===== config.mk =====
export PLATFORM = ihp-sg13g2
export DESIGN_NAME = serial_subtractor
export DESIGN_NICKNAME = d
export VERILOG_FILES = /design/src/rtl/arith_pkg.sv /design/src/rtl/full_subtractor.sv /design/src/rtl/logic_gates.sv /design/src/rtl/serial_subtractor.sv
export SDC_FILE = /design/constraint.sdc
export NUM_CORES = 1
export LEC_CHECK = 0
export BUFFER_PORTS_ARGS = -buffer_cell sg13g2_buf_2
export CORE_MARGIN = 20
export CORE_UTILIZATION = 55
export CTS_CLUSTER_DIAMETER = 200
export DETAILED_ROUTE_END_ITERATION = 8
export GPL_ROUTABILITY_DRIVEN = 0
export GPL_TIMING_DRIVEN = 0
export MAX_ROUTING_LAYER = Metal4
export PLACE_DENSITY = 0.79
export SYNTH_ARGS = -nofsm -noshare
export SYNTH_HDL_FRONTEND = slang
export SYNTH_SLANG_ARGS = --single-unit

===== constraint.sdc =====
create_clock -name clk -period 1.1 [get_ports clk]
set_input_delay 0.33 -clock clk [delete_from_list [all_inputs] [get_ports clk]]
set_output_delay 0.33 -clock clk [all_outputs]
set_load 0.05 [all_outputs]

===== src/rtl/arith_pkg.sv =====
// Shared arithmetic definitions: FSM state encoding and default datapath width.
package arith_pkg;

  localparam int DEFAULT_WIDTH = 8;

  typedef enum logic [1:0] {
    ST_IDLE  = 2'd0,
    ST_SHIFT = 2'd1,
    ST_DONE  = 2'd2
  } state_t;

endpackage


===== src/rtl/full_subtractor.sv =====
// Gate-level one-bit full subtractor: d = a^b^bin, bout = (~a&b) | (~(a^b)&bin).
module full_subtractor (
  input  logic a,
  input  logic b,
  input  logic bin,
  output logic d,
  output logic bout
);

  logic a_x_b;
  logic a_n;
  logic a_x_b_n;
  logic brw_gen;
  logic brw_prop;

  xor_gate u_x_ab  (.a(a),     .b(b),    .y(a_x_b));
  xor_gate u_x_d   (.a(a_x_b), .b(bin),  .y(d));

  // Inverters are XOR gates tied to 1 so the cell uses only the gate library.
  xor_gate u_inv_a (.a(a),     .b(1'b1), .y(a_n));
  xor_gate u_inv_p (.a(a_x_b), .b(1'b1), .y(a_x_b_n));

  and_gate u_a_gen (.a(a_n),     .b(b),   .y(brw_gen));
  and_gate u_a_prp (.a(a_x_b_n), .b(bin), .y(brw_prop));
  or_gate  u_o_bo  (.a(brw_gen), .b(brw_prop), .y(bout));

endmodule


===== src/rtl/logic_gates.sv =====
// Two-input gate primitives used by the structural arithmetic cells.
module xor_gate (
  input  logic a,
  input  logic b,
  output logic y
);
  assign y = a ^ b;
endmodule

module and_gate (
  input  logic a,
  input  logic b,
  output logic y
);
  assign y = a & b;
endmodule

module or_gate (
  input  logic a,
  input  logic b,
  output logic y
);
  assign y = a | b;
endmodule


===== src/rtl/serial_subtractor.sv =====
// Bit-serial a - b, LSB first, one bit per clock through a single full-subtractor cell.
//   state    | meaning
//   ST_IDLE  | waiting for start; outputs hold the last result
//   ST_SHIFT | one operand bit per cycle, WIDTH cycles
//   ST_DONE  | one-cycle done pulse; start here chains the next operation
module serial_subtractor
  import arith_pkg::*;
#(
  parameter int WIDTH = DEFAULT_WIDTH
) (
  input  logic             clk,
  input  logic             rst,
  input  logic             start,
  input  logic [WIDTH-1:0] a,
  input  logic [WIDTH-1:0] b,
  output logic             busy,
  output logic             done,
  output logic [WIDTH-1:0] diff,
  output logic             bout,
  output logic             ovf
);

  localparam int CW = (WIDTH > 1) ? $clog2(WIDTH) : 1;
  localparam logic [CW-1:0] LAST_BIT = CW'(WIDTH - 1);

  state_t state;
  state_t state_nxt;

  logic [WIDTH-1:0] a_sr;
  logic [WIDTH-1:0] b_sr;
  logic [WIDTH-1:0] res_sr;
  logic [WIDTH-1:0] res_nxt;
  logic [CW-1:0]    bit_cnt;
  logic             borrow;
  logic             load;
  logic             shift_en;
  logic             last_bit;
  logic             fs_d;
  logic             fs_bo;

  full_subtractor u_fs (
    .a    (a_sr[0]),
    .b    (b_sr[0]),
    .bin  (borrow),
    .d    (fs_d),
    .bout (fs_bo)
  );

  assign last_bit = (bit_cnt == LAST_BIT);
  assign res_nxt  = {fs_d, res_sr[WIDTH-1:1]};

  always_comb begin
    state_nxt = state;
    load      = 1'b0;
    shift_en  = 1'b0;
    case (state)
      ST_IDLE: begin
        if (start) begin
          load      = 1'b1;
          state_nxt = ST_SHIFT;
        end
      end
      ST_SHIFT: begin
        shift_en = 1'b1;
        if (last_bit) begin
          state_nxt = ST_DONE;
        end
      end
      ST_DONE: begin
        if (start) begin
          load      = 1'b1;
          state_nxt = ST_SHIFT;
        end else begin
          state_nxt = ST_IDLE;
        end
      end
      default: state_nxt = ST_IDLE;
    endcase
  end

  always_ff @(posedge clk) begin
    if (rst) begin
      state <= ST_IDLE;
    end else begin
      state <= state_nxt;
    end
  end

  always_ff @(posedge clk) begin
    if (rst) begin
      a_sr    <= '0;
      b_sr    <= '0;
      res_sr  <= '0;
      bit_cnt <= '0;
      borrow  <= 1'b0;
    end else if (load) begin
      a_sr    <= a;
      b_sr    <= b;
      res_sr  <= '0;
      bit_cnt <= '0;
      borrow  <= 1'b0;
    end else if (shift_en) begin
      a_sr   <= a_sr >> 1;
      b_sr   <= b_sr >> 1;
      res_sr <= res_nxt;
      borrow <= fs_bo;
      if (!last_bit) begin
        bit_cnt <= bit_cnt + CW'(1);
      end
    end
  end

  // Results are written on the edge that enters DONE so they are valid with the pulse.
  // The borrow into the MSB is still in the flop at that edge, so ovf uses it directly.
  always_ff @(posedge clk) begin
    if (rst) begin
      diff <= '0;
      bout <= 1'b0;
      ovf  <= 1'b0;
    end else if (shift_en && last_bit) begin
      diff <= res_nxt;
      bout <= fs_bo;
      ovf  <= borrow ^ fs_bo;
    end
  end

  assign busy = (state == ST_SHIFT);
  assign done = (state == ST_DONE);

endmodule


# Word level (Yosys, flattened, before mapping)
# Cells that the tools add are included.
[word_totals] reg_bits=40 input_bits=19 elab_cells=42 output_inout_bits=12
[op_classes] bitwise=9 addsub=1 muxes=11 n_reduce_logical=7 n_eq_ne=5
[ops] cell="$mux W8" n=4
[ops] cell="$pmux W2 S3" n=1
[ops] cell="$mux W1" n=4
[ops] cell="$mux W2" n=2
[ops] cell="$reduce_and A2 Y1" n=2
[ops] cell="$reduce_or A2 Y1" n=2
[ops] cell="$add A3 B1 Y3 const B" n=1
[ops] cell="$eq A3 B3 Y1 const B" n=1
[ops] cell="$not A1 Y1" n=3
[ops] cell="$xor A1 B1 Y1" n=3
[ops] cell="$and A1 B1 Y1" n=2
[ops] cell="$eq A2 B1 Y1 const B" n=1
[ops] cell="$eq A2 B2 Y1 const B" n=1
[ops] cell="$logic_not A2 Y1" n=1
[ops] cell="$ne A2 B1 Y1 const B" n=1
[ops] cell="$ne A2 B2 Y1 const B" n=1
[ops] cell="$reduce_bool A2 Y1" n=1
[ops] cell="$logic_and A1 B1 Y1" n=1
[ops] cell="$or A1 B1 Y1" n=1

# Longest topological paths before layout
# Gate-level depths: netlist of run 1.
[logic_depth] ltp_word=5 mapped_depth=6 ltp_nobuf=5

# Hierarchy
# Synthesis of run 1 repeated with hierarchy kept, for this count alone.
[hier_totals] cells_unflattened=204 area_unflattened_um2=3525.3
[by_module_without_submodules] mod="serial_subtractor" area_per_inst_um2=3432.8 seq_area_each_um2=1910.6 cells_each=196 n_inst=1
[by_module_without_submodules] mod="xor_gate" area_per_inst_um2=14.5 seq_area_each_um2=0.0 cells_each=1 n_inst=4
[by_module_without_submodules] mod="and_gate" area_per_inst_um2=9.1 seq_area_each_um2=0.0 cells_each=1 n_inst=2
[by_module_without_submodules] mod="or_gate" area_per_inst_um2=9.1 seq_area_each_um2=0.0 cells_each=1 n_inst=1
[by_module_without_submodules] mod="full_subtractor" area_per_inst_um2=7.3 seq_area_each_um2=0.0 cells_each=1 n_inst=1

# Worst setup path after synthesis of run 1
# Ideal clock, no wire load.
[synth_timing] path_type="flip-flop to output port" from="register state[1]" to="output port busy" stages_incl_launch_ff=5 n_path_buf=2 slack_ns=0.234 required_time_ns=0.770 arrival_ns=0.536 path_cell_list="dfrbpq_1 -> nand2b_2 -> inv_4 -> buf_16 -> buf_8"
[synth_between] elab_chain_len=1
[synth_lines] item="from (decl)" line="serial_subtractor.sv:26" source="state_t state;"
[synth_lines] item="from (signal assigned)" line="serial_subtractor.sv:85" source="state <= state_nxt;"
[synth_lines] item="$eq A2 B1 Y1" line="serial_subtractor.sv:127" source="assign busy = (state == ST_SHIFT);"
[synth_lines] item="to (decl)" line="serial_subtractor.sv:16" source="output logic busy,"
# No other way between the ends.

# Worst setup path in the final report of run 1
# Same ends and word-level chain as after synthesis.

==> out/metrics.yaml, run 1 <==
timing:
  holdWs_ps: 261
  setup_violations: 1
  period_share_pct: 102
  skew_ps: 3.81
  drv_fanout: 0
  worst_pin_slew_ps: 244
  max_freq_mhz: 890
  rsz0062_at_grt: "true"
  layout_min_cycle_time_ps: 1120
  layout_setup_ws_ps: -23.7
  slew_violations: 0
  slew_headroom_pct: 90.3
  hold_viol_final: 0
cts:
  root_buffer: "buf_4"
  cts_buffer_depth: 2
  clock_latency_ps: 220
  htree_levels: 3
  clkSlewWorstSetupHoldPaths_ps: 40
  clkSinkCount: 39
  cts_buffers: 9
  cts_tree: "built"
yosys:
  yosysWarnings: 1
  yosysUniqueCellTypes: 29
  yosysMostFrequentCell: "dfrbpq_1"
  syn_inst: 200
  yosysSeqAreaShare_pct: 55.2
  ys.flop_type: "dfrbpq_1"
  netlist.top_cell.by_area: "dfrbpq_1"
  netlist_top_cells_count: "dfrbpq_1, nor2_1, nand2_1"
  avgSynthCellArea_um2: 17.3
  syn_area_um2: 3460
  synth_top_area_share_pct: 55.2
  ys_seq_elements: 39
  synth_area_leaders: "dfrbpq_1, nor2_1, nand2_1, a21oi_1, buf_8"
place:
  port_buffers: 29
  dp_hpwl_um: 4660
  pre_cts_ws_ps: -255
critical_path:
  critPathTopFamily: "buffers and inverters"
  worstPathArrival_ps: 790
  required_ps: 770
  rrSetupSlack_ps: 40
  cp_common_cell: "buf_16"
  crit_fanout: 2
  worstSetupPathType: "reg2out"
  slowest_delay_ps: 180
  cp_cell_sequence: "nand2b_2 > inv_4 > buf_16 > buf_16 > buf_16"
  critPathCaptureType: "output port"
  crit_path_start_kind: "flip-flop"
  crit_path_top_delay_cell: "dfrbpq_1"
  cp_num_buf_inv: 4
die:
  fp.dieH_um: 119
  start_util_pct: 58.1
  taps: 0
  core_area_um2: 5950
  die-area_um2: 14200
  die_w_um: 119
  std_cell_rows: 20
  ioPinCount: 31
detailed_routing:
  dr.pass1.iters: 4
  drt-wirelength-per-cell_um: 21.8
  drtAntennaViolNets: 0
  first_iter_violations: 76
  drt-total-wl_um: 6420
  num_vias: 1556
  vias_per_cell: 5.27
  drc_errors: 0
flow_run:
  maxCapViolations: 0
power_and_ir_drop:
  p_per_area_nw_per_um2: 659
  vdd_ir_drop_max_mv: 5.93
  p_leak_uw: 0.120
status:
  outcome: "finished with violations"
  violations: "negative setup slack"
finish:
  n_antenna_cell: 0
  drive_above_1_share_pct: 24.1
  nNetsFinal: 315
  area_growth_pct: 28.8
global_route:
  gr-total-overflow: 0
  grt_usage_pct: 9.22
  grt_pass1_wl_um: 10100
  antenna_found_initial: 0
  grt_pass1_vias: 1587
  grt_max_degree: 9
hold_path:
  hold_class: "in2reg"
## logic make-up (layout without fill, tap and decap cells)
logic type	Yosys count	in the layout	synth area share [%]
AND/OR/NAND/NOR	108	108	25.6
flip-flops	39	39	55.2
AO/OA/AOI/OAI	29	29	7.92
buffers and inverters	16	73	7.55
multiplexers	5	5	2.62
XOR/XNOR	2	2	0.839
other	1	39	0.210
## power by group
part | switching (µW) | internal, µW | total, µW
clock | 311 | 302 | 613
combinational | 154 | 155 | 309
sequential | 27.8 | 1990 | 2010
## repair_timing
action | CTS | global route
setup endpoints to repair | 19 | 33
gates cloned | 0 | 0
hold buffers | 0 | 0
setup buffers | 5 | 1
gates resized for setup | 14 | 17
## layout make-up
cell class | instances | area [µm²]
Inverter | 3 | 21.8
Clock buffer | 9 | 131
Clock inverter | 1 | 5.44
Sequential cell | 39 | 1910
Tie cell | 39 | 283
Timing Repair Buffer | 48 | 539
Buffer | 12 | 216
Fill cell | 266 | 1500
Multi-Input combinational cell | 144 | 1350
## cell usage in the layout, fill, tap and decap left out, drive strengths merged
cell type / n
xnor2: 2
nor2: 39
tiehi: 39
dfrbpq: 39
a21oi: 23
and4: 1
nand2: 37
a221oi: 1
nand3: 5
a22oi: 3
inv: 4
mux2: 5
o21ai: 2
nor4: 7
nor2b: 4
nand2b: 5
nor3: 8
and2: 1
or2: 1
buf: 69
## routing by layer
| layer | GRT usage, % | up-vias | routed length, µm |
|---|---|---|---|
| Metal1 | - | 850 | - |
| Metal2 | 18.7 | 671 | 3670 |
| Metal3 | 9.04 | 35 | 2500 |
| Metal4 | 0 | 0 | 242 |
| Metal5 | - | - | 0 |
## metrics by stage
stage	instances	instance area (µm²)	TNS, ps	util [%]	total power, µW
4_1_cts	294	4330	-40.9	72.7	2920
2_1_floorplan	238	3740	0	-	2210
3_5_place_dp	280	4090	-4000	68.8	2290
3_3_place_gp	267	4000	0	67.2	2270
5_1_grt	295	4460	-262	74.9	3040
6_report	295	4460	-23.7	74.9	2940
## final timing paths
check        startpoint  endpoint  cells after the start
max            state[1]      busy                      5
max reg2reg    state[1]       ovf                      8
min                 rst   b_sr[1]                      2
min reg2reg   res_sr[1]   diff[0]                      2
## state kept, by name (all words and copies together) (netlist names)
register	cells
bout	1
borrow	1
b_sr	8
state	2
bit_cnt	3
res_sr	7
ovf	1
a_sr	8
diff	8
## worst reg2reg max path, stage by stage, from the launching register on
cell      delay (ps)
dfrbpq_1         180
nand2b_2         140
buf_1            100
buf_8             80
or2_1            100
buf_4             80
buf_4            100
a221oi_1          90
nor3_1            60
No activity file was read; power rests on OpenSTA's default activity.
==> run 2: changes to the inputs <==
--- a/config.mk
+++ b/config.mk
@@ -6,14 +6,15 @@
 export NUM_CORES = 1
 export LEC_CHECK = 0
 export BUFFER_PORTS_ARGS = -buffer_cell sg13g2_buf_2
-export CORE_MARGIN = 20
-export CORE_UTILIZATION = 55
+export CELL_PAD_IN_SITES_DETAIL_PLACEMENT = 0
+export CELL_PAD_IN_SITES_GLOBAL_PLACEMENT = 1
+export CORE_UTILIZATION = 45
 export CTS_CLUSTER_DIAMETER = 200
 export DETAILED_ROUTE_END_ITERATION = 8
 export GPL_ROUTABILITY_DRIVEN = 0
 export GPL_TIMING_DRIVEN = 0
 export MAX_ROUTING_LAYER = Metal4
-export PLACE_DENSITY = 0.79
+export PLACE_DENSITY = 0.81
 export SYNTH_ARGS = -nofsm -noshare
 export SYNTH_HDL_FRONTEND = slang
 export SYNTH_SLANG_ARGS = --single-unit
==> out/metrics.yaml, run 2 (synthesized netlist as in run 1, its figures left out) <==
critical_path:
  worstPathArrival_ps: 730  # -60 ps
  crit_path_top_delay_cell: "dfrbpq_1"
  crit_fanout: 7  # +5
  critPathCaptureType: "output port"
  crit_path_start_kind: "flip-flop"
  cp_common_cell: "buf_16"
  cp_cell_sequence: "nand2b_2 > inv_4 > buf_16 > buf_16"
  slowest_delay_ps: 180  # about the same
  required_ps: 770  # about the same
  worstSetupPathType: "reg2out"
detailed_routing:
  highest_layer: "Metal4"
  metal4_length_um: 93  # -62%
  drc_errors: 0  # unchanged
  metal3_length_um: 2650  # +5.9%
  drt-total-wl_um: 6170  # -3.9%
  drtAntennaViolNets: 0  # unchanged
  vias_per_cell: 4.98  # -5.6%
  metal2_length_um: 3430  # -6.7%
  dr.pass1.iters: 4  # unchanged
  num_vias: 1513  # -2.8%
  drt-wirelength-per-cell_um: 20.3  # -6.7%
  first_iter_violations: 34  # -55%
timing:
  slew_headroom_pct: 90.9  # +0.67 points
  hold_viol_final: 0  # unchanged
  rsz0062_at_grt: "true"
  slew_violations: 0  # unchanged
  drv_fanout: 0  # unchanged
  tns_ps: 0  # +23.7 ps
  skew_ps: 4.62  # +0.816 ps
  layout_min_cycle_time_ps: 1060  # -59.0 ps
  max_freq_mhz: 939  # +5.5%
  period_share_pct: 96.8  # -5.4 points
  setup_violations: 0  # -1
  worst_pin_slew_ps: 228  # -16.7 ps
finish:
  final_cell_mix: "tiehi, nor2_1, buf_2"
  area_growth_pct: 26.7
  layout_commonest_cell: "tiehi"
  largestRegisters: "a_sr x8, b_sr x8, diff x8"
  fill_cells: 422  # +59%
  stdcell_area_um2: 4380  # -1.6%
  n_antenna_cell: 0  # unchanged
  fin_util_pct: 60.3  # -15 points
  nNetsFinal: 324  # +2.9%
  drive_above_1_share_pct: 21.7  # -2.4 points
cts:
  cts_tree: "built"
  clock_latency_ps: 220  # about the same
  clkSlewWorstSetupHoldPaths_ps: 40  # about the same
  htree_levels: 3  # unchanged
  cts_buffers: 9  # unchanged
  clkSinkCount: 39  # unchanged
  root_buffer: "buf_4"
  cts_hold_buf: 0  # unchanged
  cts_buffer_depth: 2  # unchanged
die:
  ioPinCount: 31  # unchanged
  taps: 0  # unchanged
  core_area_um2: 7260  # +22%
  die_w_um: 123  # +2.8%
  std_cell_rows: 22  # +10%
  fp.dieH_um: 123  # +2.8%
  start_util_pct: 47.6  # -11 points
  die-area_um2: 15100  # +5.7%
place:
  dp_hpwl_um: 4720  # +1.4%
  port_buffers: 29  # unchanged
  place_area_um2: 4090  # unchanged
power_and_ir_drop:
  p_leak_uw: 0.195  # +63%
  power.total_uw: 2910  # -1.0%
  vdd_ir_drop_max_mv: 6.16  # +3.8%
  p_per_area_nw_per_um2: 663  # +0.62%
global_route:
  grt_usage_pct: 8.09  # -1.1 points
  gr-total-overflow: 0  # unchanged
  grt_pass1_wl_um: 9840  # -2.1%
  grt_max_degree: 9  # unchanged
  antenna_found_initial: 0  # unchanged
  grt_pass1_vias: 1600  # +0.82%
flow_run:
  maxCapViolations: 0  # unchanged
status:
  outcome: "complete, no violations"
hold_path:
  hold_class: "in2reg"
-- run 2: cell types whose count changed in the layout (fill, tap and decap cells not counted), moves of 3 or more --
cell      change
nor4_2        -6
nor4_1        +6
buf_1        +10
buf_2         +5
dfrbpq_2      +3
buf_4         -4
dfrbpq_1      -3
-- run 2: power breakdown --
group / switching (µW) / total [µW] / internal (µW)
Sequential: 26.1 / 2010 / 1990
Combinational: 140 / 277 / 137
Clock: 313 / 616 / 303
Total: 479 / 2910 / 2430
-- run 2: layout make-up --
type / count / area, µm² / share of cell area [%]
plain buffers: 11 / 171 / 3.89
clock buffers: 9 / 131 / 2.98
clock inverters: 1 / 5.44 / 0.124
inverters: 3 / 21.8 / 0.497
multi-input cells: 144 / 1280 / 29.2
flip-flops and latches: 39 / 1920 / 43.7
tie cells: 39 / 283 / 6.46
repair buffers: 58 / 575 / 13.1
-- run 2: worst max-delay path, delay by kind of cell, from the launching register on --
family	cells	cell delay [ps]
simple gates	1	140
flops	1	180
buf+inv	3	210
-- run 2: final timing paths --
kind	from	to	slack (ps)	cells after the start
max	state[1]	busy	40	4
min	rst	b_sr[2]	240	2
max reg2reg	state[0]	a_sr[4]	80	7
min reg2reg	res_sr[1]	diff[0]	300	2
-- run 2: layer usage --
layer / up-vias / track usage, %
Metal5: - / -
Metal1: 864 / -
Metal2: 630 / 14.7
Metal4: 0 / 0
Metal3: 19 / 9.22
-- run 2: repair_timing --
item                                    CTS  global route
pin swaps                                 0             2
resized for setup                        14             7
setup buffers                             2            14
endpoints found under the setup margin   23            25
-- run 2: per-stage QoR --
step / cells / setup WS (ps) / hold slack [ps]
floorplan: 238 / 234 / 273
global placement: 267 / 40.8 / 282
detailed placement: 280 / -257 / 289
CTS: 291 / -51.1 / 236
global route: 304 / -15.4 / 226
finish: 304 / 35.3 / 244
==> run 3: changes to the inputs <==
--- a/config.mk
+++ b/config.mk
@@ -5,11 +5,13 @@
 export SDC_FILE = /design/constraint.sdc
 export NUM_CORES = 1
 export LEC_CHECK = 0
-export BUFFER_PORTS_ARGS = -buffer_cell sg13g2_buf_2
+export ABC_CLOCK_PERIOD_IN_PS = 1100
+export BUFFER_PORTS_ARGS = -buffer_cell sg13g2_buf_4
 export CELL_PAD_IN_SITES_DETAIL_PLACEMENT = 0
 export CELL_PAD_IN_SITES_GLOBAL_PLACEMENT = 1
 export CORE_UTILIZATION = 45
 export CTS_CLUSTER_DIAMETER = 200
+export CTS_CLUSTER_SIZE = 7
 export DETAILED_ROUTE_END_ITERATION = 8
 export GPL_ROUTABILITY_DRIVEN = 0
 export GPL_TIMING_DRIVEN = 0
==> out/metrics.yaml, run 3 (synthesized netlist as in run 1, its figures left out) <==
timing:
  layout_min_cycle_time_ps: 1110  # +46.8 ps
  slew_headroom_pct: 91.6  # +0.67 points
  setup_violations: 1  # +1
  worst_pin_slew_ps: 211  # -16.8 ps
  slew_violations: 0  # unchanged
  hold_viol_final: 0  # unchanged
  skew_ps: 8.31  # +3.69 ps
  layout_setup_ws_ps: -11.5  # -46.8 ps
  rsz0062_at_grt: "true"
  period_share_pct: 101  # +4.3 points
  drv_fanout: 0  # unchanged
  max_freq_mhz: 900  # -4.2%
cts:
  htree_levels: 3  # unchanged
  clkSinkCount: 39  # unchanged
  cts_buffers: 9  # unchanged
  cts_tree: "built"
  clock_latency_ps: 230  # about the same
  clkSlewWorstSetupHoldPaths_ps: 40  # about the same
  cts_hold_buf: 0  # unchanged
  root_buffer: "buf_4"
  cts_buffer_depth: 2  # unchanged
critical_path:
  critPathCaptureType: "output port"
  crit_fanout: 2  # -5
  required_ps: 770  # about the same
  slowest_delay_ps: 180  # about the same
  rrSetupSlack_ps: 0  # -80 ps
  cp_cell_sequence: "nand2b_2 > inv_4 > buf_16 > buf_16 > buf_16"
  worstPathArrival_ps: 780  # +50 ps
  crit_path_start_kind: "flip-flop"
  worstSetupPathType: "reg2out"
  cp_common_cell: "buf_16"
  crit_path_top_delay_cell: "dfrbpq_1"
detailed_routing:
  drt-wirelength-per-cell_um: 21.2  # +4.7%
  drc_errors: 0  # unchanged
  drtAntennaViolNets: 0  # unchanged
  drt-total-wl_um: 6290  # +1.9%
  num_vias: 1510  # -0.20%
  dr.pass1.iters: 5  # +1
  vias_per_cell: 5.10  # +2.5%
  first_iter_violations: 75  # +120%
die:
  start_util_pct: 47.6  # unchanged
  ioPinCount: 31  # unchanged
  fp.dieH_um: 123  # unchanged
  taps: 0  # unchanged
  die-area_um2: 15100  # unchanged
  die_w_um: 123  # unchanged
  std_cell_rows: 22  # unchanged
  core_area_um2: 7260  # unchanged
place:
  placed_cells: 280  # unchanged
  dp_hpwl_um: 4720  # -0.13%
  port_buffers: 29  # unchanged
finish:
  nNetsFinal: 316  # -2.5%
  drive_above_1_share_pct: 22.0  # +0.25 points
  n_antenna_cell: 0  # unchanged
  fin_util_pct: 62.4  # +2.1 points
  largestRegisters: "a_sr x8, b_sr x8, diff x8"
  area_growth_pct: 31.1
  final_cell_mix: "buf_4, tiehi, nor2_1, dfrbpq_1, nand2_1"
  stdcell_count: 296  # -2.6%
  layout_commonest_cell: "buf_4"
power_and_ir_drop:
  p_sw_uw: 488  # +1.7%
  vdd_ir_drop_max_mv: 6.05  # -1.7%
  clkPwrFrac_pct: 21.1  # about the same
  p_comb_share_pct: 10.3  # +0.8 points
  p_sw_share_pct: 16.6  # +0.11 points
  p_per_area_nw_per_um2: 648  # -2.3%
  p_leak_uw: 0.197  # +0.67%
  p_seq_share_pct: 68.6  # -0.7 points
  power.internal_uw: 2450  # +0.95%
status:
  outcome: "finished with violations"
  violations: "negative setup slack"
global_route:
  antenna_found_initial: 0  # unchanged
  grt_usage_pct: 8.60  # +0.51 points
  grt_max_degree: 9  # unchanged
  grt_pass1_wl_um: 10300  # +4.8%
  gr-total-overflow: 0  # unchanged
  grt_pass1_vias: 1636  # +2.3%
hold_path:
  hold_class: "in2reg"
flow_run:
  maxCapViolations: 0  # unchanged
==> run 3: area by class of cell <==
class / instances / area [µm²]
multi-input cells: 144 / 1290
inverters: 3 / 21.8
fillers: 392 / 2730
clock buffers: 9 / 131
plain buffers: 12 / 216
clock inverters: 1 / 5.44
repair buffers: 49 / 680
tie cells: 39 / 283
flip-flops and latches: 39 / 1910
==> run 3: what timing repair did <==
action | 4_1_cts | 5_1_grt
gates resized for setup | 18 | 4
setup buffers | 6 | 3
endpoints found under the hold margin | 0 | 0
setup endpoints to repair | 22 | 29
pin swaps | 0 | 1
==> run 3: power by group through the flow <==
stage | clock (µW) | combinational [µW] | sequential (µW)
3_5_place_dp | 0 | 266 | 2040
4_1_cts | 638 | 298 | 2010
5_1_grt | 686 | 336 | 2020
6_report | 619 | 304 | 2010
3_3_place_gp | 0 | 252 | 2030
2_1_floorplan | 0 | 181 | 2030
==> run 3: path summary, 6_finish.rpt <==
kind	from	to	cells after the start
worst max-delay path	state[1]	busy	5
worst min register to register	diff[3]	diff[3]	2
worst min-delay path	rst	b_sr[1]	2
worst max register to register	bit_cnt[0]	ovf	6
==> run 3: layer usage <==
layer   vias to the layer above  track usage, %  share of wire, %  wire, µm
Metal2                      639            15.4                54      3410
Metal4                        0               0               1.7       105
Metal3                       19            9.92                44      2770
Metal5                        -               -                 0         0
Metal1                      852               -                 -         -
==> run 3: worst max-delay path: cells and delay by family (launching register included) <==
family | cells | cell delay (ps)
buffers and inverters | 4 | 250
DFF | 1 | 180
and+or+nand+nor | 1 | 130
==> run 3: per-stage QoR <==
step	hold WS (ps)	setup slack [ps]	TNS, ps	power, µW	instance area, µm²
2_1_floorplan	273	234	0	2210	3740
3_3_place_gp	283	61.1	0	2290	4160
3_5_place_dp	294	-256	-4340	2300	4250
4_1_cts	232	-38.1	-52.4	2950	4510
5_1_grt	230	-78.6	-612	3040	4540
6_report	247	-11.5	-11.5	2940	4540
